<file path="config.mk">
export PLATFORM = ihp-sg13g2
export DESIGN_NAME = alu_issue_ctrl
export DESIGN_NICKNAME = d
export VERILOG_FILES = /design/src/rtl/alu_issue_ctrl.sv
export SDC_FILE = /design/constraint.sdc
export NUM_CORES = 1
export LEC_CHECK = 0
export BUFFER_PORTS_ARGS = -buffer_cell sg13g2_buf_2
export CAP_MARGIN = 10
export CORE_MARGIN = 22
export CORE_UTILIZATION = 60
export CTS_CLUSTER_SIZE = 4
export DETAILED_ROUTE_END_ITERATION = 10
export PLACE_DENSITY = 0.83
export SLEW_MARGIN = 20
export SYNTH_ARGS = -nofsm -noshare
export SYNTH_HDL_FRONTEND = slang
export SYNTH_SLANG_ARGS = --single-unit
</file>
<file path="constraint.sdc">
create_clock -name clk -period 3.5 [get_ports clk]
set_clock_uncertainty 0.1 [all_clocks]
set_input_delay 0.35 -clock clk [delete_from_list [all_inputs] [get_ports clk]]
set_output_delay 0.35 -clock clk [all_outputs]
set_load 0.01 [all_outputs]
</file>
<file path="src/rtl/alu_issue_ctrl.sv">
// Purpose: operand-fetch / issue / writeback controller sitting in front of the ALU, with an NREG x n register bank.
// Latency: accept edge to writeback edge is ALU_LAT cycles; peak throughput is one instruction per ALU_LAT+1 cycles.
// Backpressure: instr_ready is low while EXEC is in progress and in any IDLE cycle where a preload (load_en) takes priority.
//
// Ports:
//   clk, rst_n                      clock, async active-low reset
//   load_en/load_addr/load_data     register bank preload (IDLE only, wins over instructions)
//   instr_valid/instr_ready         instruction handshake; instr_op/rd/rs/rt carry the instruction
//   R2, R3, ALUOp                   registered operands and opcode to the ALU
//   R1, overflow_in/zero_in/carry_in  ALU result and flags, sampled at the writeback edge
//   wb_valid/wb_rd/wb_data          one-cycle writeback report
//   overflow/zero/carry             sticky status flags, updated only on writeback
//   busy                            high while in EXEC
//   dbg_addr/dbg_data               combinational debug read port (register 0 reads 0)
module alu_issue_ctrl #(
    parameter int n       = 32,
    parameter int NREG    = 8,
    parameter int AW      = 3,
    parameter int ALU_LAT = 1
) (
    input  logic          clk,
    input  logic          rst_n,
    input  logic          load_en,
    input  logic [AW-1:0] load_addr,
    input  logic [n-1:0]  load_data,
    input  logic          instr_valid,
    output logic          instr_ready,
    input  logic [2:0]    instr_op,
    input  logic [AW-1:0] instr_rd,
    input  logic [AW-1:0] instr_rs,
    input  logic [AW-1:0] instr_rt,
    output logic [n-1:0]  R2,
    output logic [n-1:0]  R3,
    output logic [2:0]    ALUOp,
    input  logic [n-1:0]  R1,
    input  logic          overflow_in,
    input  logic          zero_in,
    input  logic          carry_in,
    output logic          wb_valid,
    output logic [AW-1:0] wb_rd,
    output logic [n-1:0]  wb_data,
    output logic          overflow,
    output logic          zero,
    output logic          carry,
    output logic          busy,
    input  logic [AW-1:0] dbg_addr,
    output logic [n-1:0]  dbg_data
);

    // Counter only needs to hold ALU_LAT-1.
    localparam int             CW       = (ALU_LAT > 1) ? $clog2(ALU_LAT) : 1;
    localparam logic [CW-1:0]  CNT_INIT = CW'(ALU_LAT - 1);
    localparam logic [2:0]     OP_NOP   = 3'b111;

    typedef enum logic {
        IDLE = 1'b0,
        EXEC = 1'b1
    } state_t;

    state_t          state;
    logic [CW-1:0]   cnt;
    logic [AW-1:0]   rd_q;
    logic [n-1:0]    bank [NREG];

    assign busy        = (state == EXEC);
    assign instr_ready = (state == IDLE) && !load_en;
    assign dbg_data    = (dbg_addr == '0) ? '0 : bank[dbg_addr];

    always_ff @(posedge clk or negedge rst_n) begin
        if (!rst_n) begin
            state    <= IDLE;
            cnt      <= '0;
            rd_q     <= '0;
            R2       <= '0;
            R3       <= '0;
            ALUOp    <= '0;
            wb_valid <= 1'b0;
            wb_rd    <= '0;
            wb_data  <= '0;
            overflow <= 1'b0;
            zero     <= 1'b0;
            carry    <= 1'b0;
            for (int i = 0; i < NREG; i++) begin
                bank[i] <= '0;
            end
        end else begin
            // Writeback report is a single-cycle pulse.
            wb_valid <= 1'b0;
            case (state)
                IDLE: begin
                    if (load_en) begin
                        // Register 0 is hardwired to zero; drop writes to it.
                        if (load_addr != '0) begin
                            bank[load_addr] <= load_data;
                        end
                    end else if (instr_valid && (instr_op != OP_NOP)) begin
                        R2    <= bank[instr_rs];
                        R3    <= bank[instr_rt];
                        ALUOp <= instr_op;
                        rd_q  <= instr_rd;
                        cnt   <= CNT_INIT;
                        state <= EXEC;
                    end
                    // An accepted NOP simply completes in IDLE.
                end
                EXEC: begin
                    if (cnt != '0) begin
                        cnt <= cnt - 1'b1;
                    end else begin
                        if (rd_q != '0) begin
                            bank[rd_q] <= R1;
                        end
                        overflow <= overflow_in;
                        zero     <= zero_in;
                        carry    <= carry_in;
                        wb_valid <= 1'b1;
                        wb_rd    <= rd_q;
                        wb_data  <= R1;
                        state    <= IDLE;
                    end
                end
                default: state <= IDLE;
            endcase
        end
    end

endmodule

</file>
Word level (Yosys, flattened, before mapping)
Cells that the tools add are included.

cells by class
  reduce and logical (&&, ||, !) cells = 12
  shift operators = 0
  eq/ne operators = 7
  divide/modulo/power cells = 0
  add/sub/neg operators = 1
  bitwise logic cells = 8
  $mul = 0
  muxes and demuxes = 31
  order comparisons = 7

operators with widths
  kind                                                                           number
  256-bit two-way mux                                                            4
  256-bit bitwise mux                                                            2
  256-bit case mux with 2 select lines                                           1
  32-bit binary-select mux with 3-bit select                                     3
  32-bit two-way mux                                                             9
  32-bit demux with 3-bit select                                                 2
  4-bit greater-or-equal comparator (second input constant)                      5
  3-bit inverter with 4-bit output                                               5
  4-bit by 1-bit less-than comparator with 1-bit output (second input constant)  2
  1-bit two-way mux                                                              8
  2-bit by 1-bit inequality test with 1-bit output (second input constant)       3
  2-bit inequality test (second input constant)                                  3
  3-bit nonzero test                                                             2
  1-bit logical AND                                                              4
  1-bit case mux with 2 select lines                                             2
  2-bit AND reduction                                                            2
  4-bit AND reduction                                                            1
  3-bit zero test                                                                1
  3-bit inequality test (second input constant)                                  1
  1-bit inverter                                                                 3
  3-bit AND reduction                                                            1
  1-bit zero test                                                                1
  1-bit subtractor (second input constant)                                       1

word-level totals
  bits in latches = 0
  ROM bits = 0
  register bits after elaboration = 367
  word-level logic and storage cells = 86
  output and inout port bits = 140
  memories kept = 0
  bits in writable memories = 0

Depth between registers and ports, before layout
Gate-level depths: netlist (run 1).

  depth in word-level cells = 9
  mapped depth = 10
  mapped depth without buffers = 5

Least setup slack after synthesis (run 1)
OpenSTA, ideal clock, no wires.

  path kind = input to output
  start point = input port dbg_addr[2]
  end point = output port dbg_data[10]
  cell stages on the path = 5
  data required time = 3.050 ns
  setup slack = 1.952 ns
  buffers on the path = 2
  data arrival time = 1.098 ns
  cells stage by stage = buf_4 > buf_2 > mux4_1 > inv_1 > a21oi_1

on the way
  cells in the longest elaborated chain, start to end = 5

RTL lines
  item                                                    line  text
  from (decl)                                             46    input logic [AW-1:0] dbg_addr,
  3-bit inverter with 4-bit output (not written as such)  67    assign dbg_data = (dbg_addr == '0) ? '0 : bank[dbg_addr];
  32-bit binary-select mux with 3-bit select              67
  32-bit two-way mux (not written as such) (2 in a row)   67
  32-bit two-way mux *                                    67
  to (decl)                                               47    output logic [n-1:0] dbg_data

Mark *: on every way between the ends. The rest lies on a longest branch, timed or not. The select of a mux whose other input is x is not followed.

Worst setup path after layout (run 1)
  start point = input port dbg_addr[0]
  end point = output port dbg_data[6]

The elaborated chain is that of the path after synthesis.

==> results of run 1 <==
timing repair:
item / in CTS / in global routing
hold endpoints to repair: 7 / 1
hold buffers: 7 / 1
endpoints found under the setup margin: 0 / 0
stage by stage:
step           power (mW)  worst slack, ns
6_report             16.4            0.963
5_1_grt              16.9            0.901
4_1_cts              16.3             1.06
3_5_place_dp         9.96             1.09
3_3_place_gp         9.82             1.16
2_1_floorplan        8.85             1.95
worst register-to-register path, stage delays in order, from the launching register on:
cell	delay, ns
dfrbpq_1	0.29
buf_1	0.18
nand4_1	0.48
o21ai_1	0.33
buf_1	0.23
buf_1	0.19
nor2_1	0.07
a21oi_1	0.08
layout make-up:
class / instances / share of cell area
multi-input cells: 1502 / 0.397
flip-flops and latches: 334 / 0.366
repair buffers: 547 / 0.0999
clock buffers: 113 / 0.114
inverters: 185 / 0.0226
clock inverters: 1 / 0.000162
logic make-up (layout without fill, tap and decap cells):
| kind of cell | Yosys count | after routing | synth area share |
|---|---|---|---|
| AO/OA/AOI/OAI | 638 | 638 | 0.167 |
| multiplexers | 335 | 335 | 0.175 |
| flip-flops | 334 | 334 | 0.425 |
| AND/OR/NAND/NOR | 529 | 529 | 0.118 |
| buffers and inverters | 492 | 846 | 0.115 |
sequential cells by signal, summed over array words and instances, names as in the netlist:
signal / count
R3: 32
busy: 1
wb_data: 32
carry: 1
ALUOp: 3
wb_rd: 3
R2: 32
overflow: 1
zero: 1
rd_q: 3
wb_valid: 1
bank: 224
cell usage after synthesis:
| library cell | count | area [sq um] |
|---|---|---|
| buf_2 | 105 | 953 |
| nor2_2 | 3 | 32.7 |
| nand2_1 | 246 | 1790 |
| dfrbpq_1 | 334 | 16400 |
| buf_1 | 114 | 827 |
| mux2_1 | 302 | 5480 |
| buf_4 | 59 | 856 |
| and3_1 | 33 | 419 |
| a21oi_1 | 75 | 680 |
| nand3b_1 | 1 | 12.7 |
| or3_1 | 1 | 12.7 |
| buf_8 | 25 | 590 |
| nand4_1 | 34 | 370 |
| nor2_1 | 15 | 109 |
| mux4_1 | 33 | 1260 |
| nand2b_1 | 35 | 318 |
| nand3_1 | 85 | 771 |
| nor3_2 | 1 | 16.3 |
| a221oi_1 | 31 | 450 |
| o21ai_1 | 261 | 2370 |
| and2_1 | 27 | 245 |
| inv_2 | 1 | 7.26 |
| buf_16 | 4 | 181 |
| nor2b_2 | 5 | 63.5 |
| nor2b_1 | 5 | 45.4 |
| nor3_1 | 2 | 18.1 |
| nand2_2 | 2 | 21.8 |
| inv_1 | 184 | 1000 |
| or2_1 | 34 | 308 |
| a22oi_1 | 271 | 2940 |
where the power goes:
part	switching, mW	internal, mW
registers	0.839	6.62
clock network	1.67	4.64
logic	1.33	1.33
total	3.83	12.6
worst min path at each step:
stage / from / end / slack, ns / cells past startpoint
floorplan: busy$_DFF_PN0_ / wb_valid$_DFF_PN0_ / 0.15 / 0
global placement: ALUOp[0]$_DFFE_PN0P_ / ALUOp[0]$_DFFE_PN0P_ / 0.17 / 2
detailed placement: ALUOp[0]$_DFFE_PN0P_ / ALUOp[0]$_DFFE_PN0P_ / 0.18 / 2
CTS: carry_in / carry$_DFFE_PN0P_ / 0.001 / 2
global route: R1[11] / wb_data[11]$_DFFE_PN0P_ / 0.001 / 2
finish: instr_op[1] / ALUOp[1]$_DFFE_PN0P_ / 0.03 / 3
layer usage:
layer	part of all wire	GRT usage	vias to the layer above
Metal1	-	-	9208
Metal3	0.46	0.250	1497
Metal5	0.0067	0.00116	-
Metal2	0.44	0.349	9435
Metal4	0.094	0.0128	66
==> impl_metrics.env, run 1 <==
export IMPL_ff_latch_area_sq_um=16400
export IMPL_drv_fanout=1
export IMPL_power_density_nw_per_um2=368
export IMPL_worst_path_stages=12
export IMPL_r2r_start="busy$_DFF_PN0_"
export IMPL_slew_viol_final=0
export IMPL_cpMostUsedCell="buf_1"
export IMPL_area_delta_synth_final_pct=16.0
export IMPL_period_share=0.725
export IMPL_cts_tree="done"
export IMPL_clockBufferDepth=3
export IMPL_crit_path_cell_trace="buf_2, buf_1, buf_1, buf_1, buf_1, buf_1, buf_1, nand2_1, o21ai_1, a221oi_1, a21oi_1, buf_2"
export IMPL_multiInputGateArea_sq_um=17700
export IMPL_final_cells=2682
export IMPL_p_leak_nw=1570
export IMPL_die_h_um=297
export IMPL_routed_wl_um=104000
export IMPL_wirelength_metal2_um=45300
export IMPL_critPathRequiredTime_ns=3.05
export IMPL_nets=2760
export IMPL_crit_end="dbg_data[6]"
export IMPL_cts_htree_levels=4
export IMPL_ys_warn_count=1
export IMPL_crit_family="buffers and inverters"
export IMPL_final_design_area_no_fill_sq_um=44700
export IMPL_rr_endpoint="bank[18]$_DFFE_PN0P_"
export IMPL_ant_nets=0
export IMPL_wire_per_inst_um=38.7
export IMPL_hold_ws_ns=0.0345
export IMPL_dp_cells=2560
export IMPL_route_metal4_wl_um=9730
export IMPL_fp_dieW_um=297
export IMPL_worst_path_largest_cell_delay_ns=0.23
export IMPL_final_common_cell="dfrbpq_1"
export IMPL_cp_start_kind="input port"
export IMPL_hpwl_um=77100
export IMPL_cts_root_buf="buf_8"
export IMPL_antenna_cells=0
export IMPL_gp_congestion=0.623
export IMPL_path_max_fanout=8
export IMPL_fillCellCount=2564
export IMPL_syn_cell_area_sq_um=38500
export IMPL_grt_setup_unrepaired="false"
export IMPL_r2r_slack_ns=1.41
export IMPL_grt_remaining_overflow=0
export IMPL_cp_startpoint="dbg_addr[0]"
export IMPL_max_freq_ghz=0.394
export IMPL_dieArea_sq_um=88400
export IMPL_cts_resized=0
export IMPL_synth_distinct_cells=30
export IMPL_min_period_ns=2.54
export IMPL_vias=20200
export IMPL_setup_viol=0
export IMPL_postCtsSetupBuffers=0
export IMPL_drc=0
export IMPL_relSlewSlack=0.650
export IMPL_viasPerCell=7.53
export IMPL_drive_gt1_frac=0.133
export IMPL_crit_type="in2out"
export IMPL_final_core_util=0.708
export IMPL_hold_class="in2reg"
export IMPL_grt_pass1_wl_um=154000
export IMPL_clkTransAtPathRegs_ns=0.02
export IMPL_cts_sinks=334
export IMPL_clk_latency_ns=0.42
export IMPL_vdd_drop_max_uv=7640
export IMPL_grt_use_total=0.150
export IMPL_synth_seq_cells=334
export IMPL_grt_start_max_net_pins=17
export IMPL_avgSynthCellArea_sq_um=16.5
export IMPL_status="finished with violations"
export IMPL_timing_hold_violations_final=0
export IMPL_r2r_cells=7
export IMPL_slowest_stage="buf_1"
export IMPL_port_buffers=228
export IMPL_maxCapViolations=0
export IMPL_cts_made_buffers=101
export IMPL_tns_ns=0
export IMPL_design_core_area_sq_um=63100
export IMPL_first_global_vias=19600
export IMPL_drt_first_pass_iters=5
export IMPL_critPathBufInv=8
export IMPL_route_metal3_wl_um=48200
export IMPL_crit_path_end_kind="output port"
export IMPL_worst_slew_pin_slew_ns=0.877
export IMPL_start_util=0.610
export IMPL_violations="fanout limit"
export IMPL_drt_first_iter_violations=2134
export IMPL_synthCells=2328
export IMPL_crit_arrival_ns=2.09
export IMPL_mappedNetlistNets=2417
export IMPL_antenna_found_initial=0
export IMPL_layout_common_cells="334 x dfrbpq_1, 308 x buf_1, 302 x mux2_1, 271 x a22oi_1, 261 x o21ai_1"
export IMPL_ys_seq_area_frac=0.425
export IMPL_ios=229
export IMPL_num_rows=66
export IMPL_dpl_instance_area_sq_um=39400
export IMPL_n_tap_cell=0
Power figures use the tool's default switching activity.
==> inputs of run 2 (changes only) <==
--- a/config.mk
+++ b/config.mk
@@ -5,13 +5,14 @@
 export SDC_FILE = /design/constraint.sdc
 export NUM_CORES = 1
 export LEC_CHECK = 0
+export ABC_AREA = 1
 export BUFFER_PORTS_ARGS = -buffer_cell sg13g2_buf_2
 export CAP_MARGIN = 10
 export CORE_MARGIN = 22
-export CORE_UTILIZATION = 60
+export CORE_UTILIZATION = 56
 export CTS_CLUSTER_SIZE = 4
 export DETAILED_ROUTE_END_ITERATION = 10
-export PLACE_DENSITY = 0.83
+export PLACE_DENSITY = 0.8
 export SLEW_MARGIN = 20
 export SYNTH_ARGS = -nofsm -noshare
 export SYNTH_HDL_FRONTEND = slang
==> constraint.sdc (replaced) <==
create_clock -name clk -period 2.2 [get_ports clk]
set_clock_uncertainty 0.1 [all_clocks]
set_input_delay 0.22 -clock clk [delete_from_list [all_inputs] [get_ports clk]]
set_output_delay 0.22 -clock clk [all_outputs]
set_load 0.01 [all_outputs]
==> run 2 against run 1 <==
Effect of this change:
- the run still ends with fanout limit unresolved
- flip-flop and latch count did not move
- sequential share of layout area fell by 5.8 points
- clock-buffer cell count did not move
- global-route usage fell by 1.5 points
- critical endpoint is now dbg_data[25]
==> impl_metrics.env, run 2 <==
export IMPL_drive_gt1_frac=0.187
export IMPL_drt_first_pass_iters=4
export IMPL_cp_start_kind="input port"
export IMPL_largest_reg_flops=224
export IMPL_port_buffers=228
export IMPL_design_core_area_sq_um=83600
export IMPL_fillCellCount=4325
export IMPL_p_comb_frac=0.133
export IMPL_worst_slew_pin_slew_ns=0.539
export IMPL_route_metal3_wl_um=61000
export IMPL_timing_hold_violations_final=0
export IMPL_setup_viol=0
export IMPL_mappedNetlistNets=3858
export IMPL_yosysMostFrequentCell="nand2_1"
export IMPL_drv_fanout=1
export IMPL_crit_path_end_kind="output port"
export IMPL_hold_depth=3
export IMPL_p_int_mw=18.0
export IMPL_gp_congestion=0.531
export IMPL_avgSynthCellArea_sq_um=12.6
export IMPL_critPathRequiredTime_ns=1.88
export IMPL_p_clk_frac=0.435
export IMPL_final_common_cell="nand2_1"
export IMPL_grt_start_max_net_pins=17
export IMPL_postCtsSetupBuffers=0
export IMPL_synth_distinct_cells=28
export IMPL_num_rows=76
export IMPL_p_leak_nw=2260
export IMPL_cts_root_buf="buf_16"
export IMPL_ys_seq_area_frac=0.344
export IMPL_r2r_cells=9
export IMPL_cts_made_buffers=101
export IMPL_path_max_fanout=8
export IMPL_grt_remaining_overflow=0
export IMPL_clk_latency_ns=0.33
export IMPL_max_freq_ghz=0.528
export IMPL_hold_class="in2reg"
export IMPL_synth_area_leaders="dfrbpq_1 34%, nand2_1 25%, nand3_1 8.6%"
export IMPL_n_tap_cell=0
export IMPL_power_density_nw_per_um2=437
export IMPL_ff_latch_area_sq_um=16400
export IMPL_ant_nets=0
export IMPL_synthCells=3769
export IMPL_cts_htree_levels=4
export IMPL_fp_dieW_um=335
export IMPL_grt_setup_unrepaired="false"
export IMPL_vias=25500
export IMPL_layout_common_cells="1668 x nand2_1, 450 x nand3_1, 420 x buf_1, 334 x dfrbpq_1, 313 x nand2_2"
export IMPL_synth_top_area_share=0.344
export IMPL_hpwl_um=94000
export IMPL_min_period_ns=1.89
export IMPL_maxCapViolations=0
export IMPL_grt_pass1_wl_um=178000
export IMPL_cts_sinks=334
export IMPL_area_delta_synth_final_pct=11.6
export IMPL_first_global_vias=25100
export IMPL_dieArea_sq_um=112000
export IMPL_regMostFlops="bank"
export IMPL_relSlewSlack=0.785
export IMPL_cts_tree="done"
export IMPL_power_switching_mw=5.24
export IMPL_start_util=0.569
export IMPL_synth_main_ff_cell="dfrbpq_1"
export IMPL_syn_cell_area_sq_um=47500
export IMPL_ys_warn_count=1
export IMPL_wire_per_inst_um=27.9
export IMPL_final_design_area_no_fill_sq_um=53100
export IMPL_multiInputGateArea_sq_um=24700
export IMPL_die_h_um=335
export IMPL_antenna_found_initial=0
export IMPL_tns_ns=0
export IMPL_violations="fanout limit"
export IMPL_crit_type="in2out"
export IMPL_route_metal4_wl_um=6780
export IMPL_clkTransAtPathRegs_ns=0.02
export IMPL_antenna_cells=0
export IMPL_ios=229
export IMPL_yosys_top_cells_count="1668 x nand2_1, 450 x nand3_1, 334 x dfrbpq_1"
export IMPL_drt_first_iter_violations=1838
export IMPL_wirelength_metal2_um=50900
export IMPL_clockBufferDepth=3
export IMPL_crit_arrival_ns=1.57
export IMPL_status="finished with violations"
export IMPL_slew_viol_final=0
export IMPL_grt_use_total=0.136
export IMPL_dpl_instance_area_sq_um=47400
export IMPL_routed_wl_um=119000
export IMPL_p_seq_frac=0.431
export IMPL_viasPerCell=5.98
export IMPL_switching_share=0.226
export IMPL_nets=4342
export IMPL_vdd_drop_max_uv=13300
export IMPL_drc=0
export IMPL_yosys_area_top_type="dfrbpq_1"
export IMPL_period_share=0.860
export IMPL_synth_seq_cells=334
-- run 2: changes by cell type in the layout (fill, tap and decap cells not counted), sizes merged, moves of 144 or more --
cell and delta:
o21ai -232, buf +144, nand3 +365, a22oi -207
nand2 +1733, mux2 -296, nor2 +162
-- run 2: logic make-up after synthesis --
logic type / Yosys count / share of synthesized area
mux: 6 / 0.00229
simple gates: 2723 / 0.463
buf+inv: 476 / 0.136
flops: 334 / 0.344
compound gates: 230 / 0.0545
-- run 2: power by group through the flow --
| stage | registers (mW) | clock network, mW | logic (mW) |
|---|---|---|---|
| after global routing | 10.1 | 10.4 | 3.42 |
| after global placement | 10.0 | 0 | 2.90 |
| after detailed placement | 10.0 | 0 | 2.98 |
| after floorplan | 9.82 | 0 | 2.18 |
| final | 10.0 | 10.1 | 3.10 |
| after CTS | 9.99 | 10.1 | 3.07 |
-- run 2: worst paths after layout --
check	from	to	slack, ns
worst max-delay path	dbg_addr[2]	dbg_data[25]	0.31
worst min-delay path	load_data[20]	bank[212]$_DFFE_PN0P_	0.05
worst max register to register	busy$_DFF_PN0_	bank[161]$_DFFE_PN0P_	0.38
worst min register to register	R2[3]$_DFFE_PN0P_	R2[3]$_DFFE_PN0P_	0.19
max in group asynchronous	rst_n	bank[57]$_DFFE_PN0P_	1.26
min in group asynchronous	rst_n	bank[207]$_DFFE_PN0P_	0.23
-- run 2: layout make-up --
cell class                 count  area share
timing repair buffer         714       0.113
clock inverter                 1    0.000137
sequential                   334       0.308
clock buffer                 113      0.0966
inverter                     143      0.0170
multi-input combinational   2959       0.465
-- run 2: what timing repair did --
item | CTS | global route
hold buffers | 31 | 0
endpoints found under the hold margin | 31 | 0
resized for setup | 0 | 0
-- run 2: worst max-delay path, cell delays in order --
cell	delay, ns
buf_2	0.14
buf_1	0.20
buf_1	0.21
buf_1	0.20
buf_1	0.20
nand2_1	0.08
nand3_1	0.05
o21ai_1	0.05
nand2_1	0.04
nand2_1	0.08
buf_2	0.10
-- run 2: metal layers --
layer / vias up / GRT usage / share of wire
Metal5: - / 0.000455 / 0.0026
Metal4: 31 / 0.00557 / 0.057
Metal3: 1011 / 0.252 / 0.51
Metal2: 11400 / 0.287 / 0.43
Metal1: 13000 / - / -
-- run 2: per-stage QoR --
stage	setup slack (ns)	instances	hold slack, ns	util	power [mW]
2_1_floorplan	0.990	3769	0.171	-	12.0
3_3_place_gp	0.371	4119	0.181	0.568	12.9
3_5_place_dp	0.326	4119	0.184	0.568	13.0
4_1_cts	0.323	4264	0.00666	0.635	23.1
5_1_grt	0.182	4264	0.00657	0.635	23.9
6_report	0.307	4264	0.0452	0.635	23.2
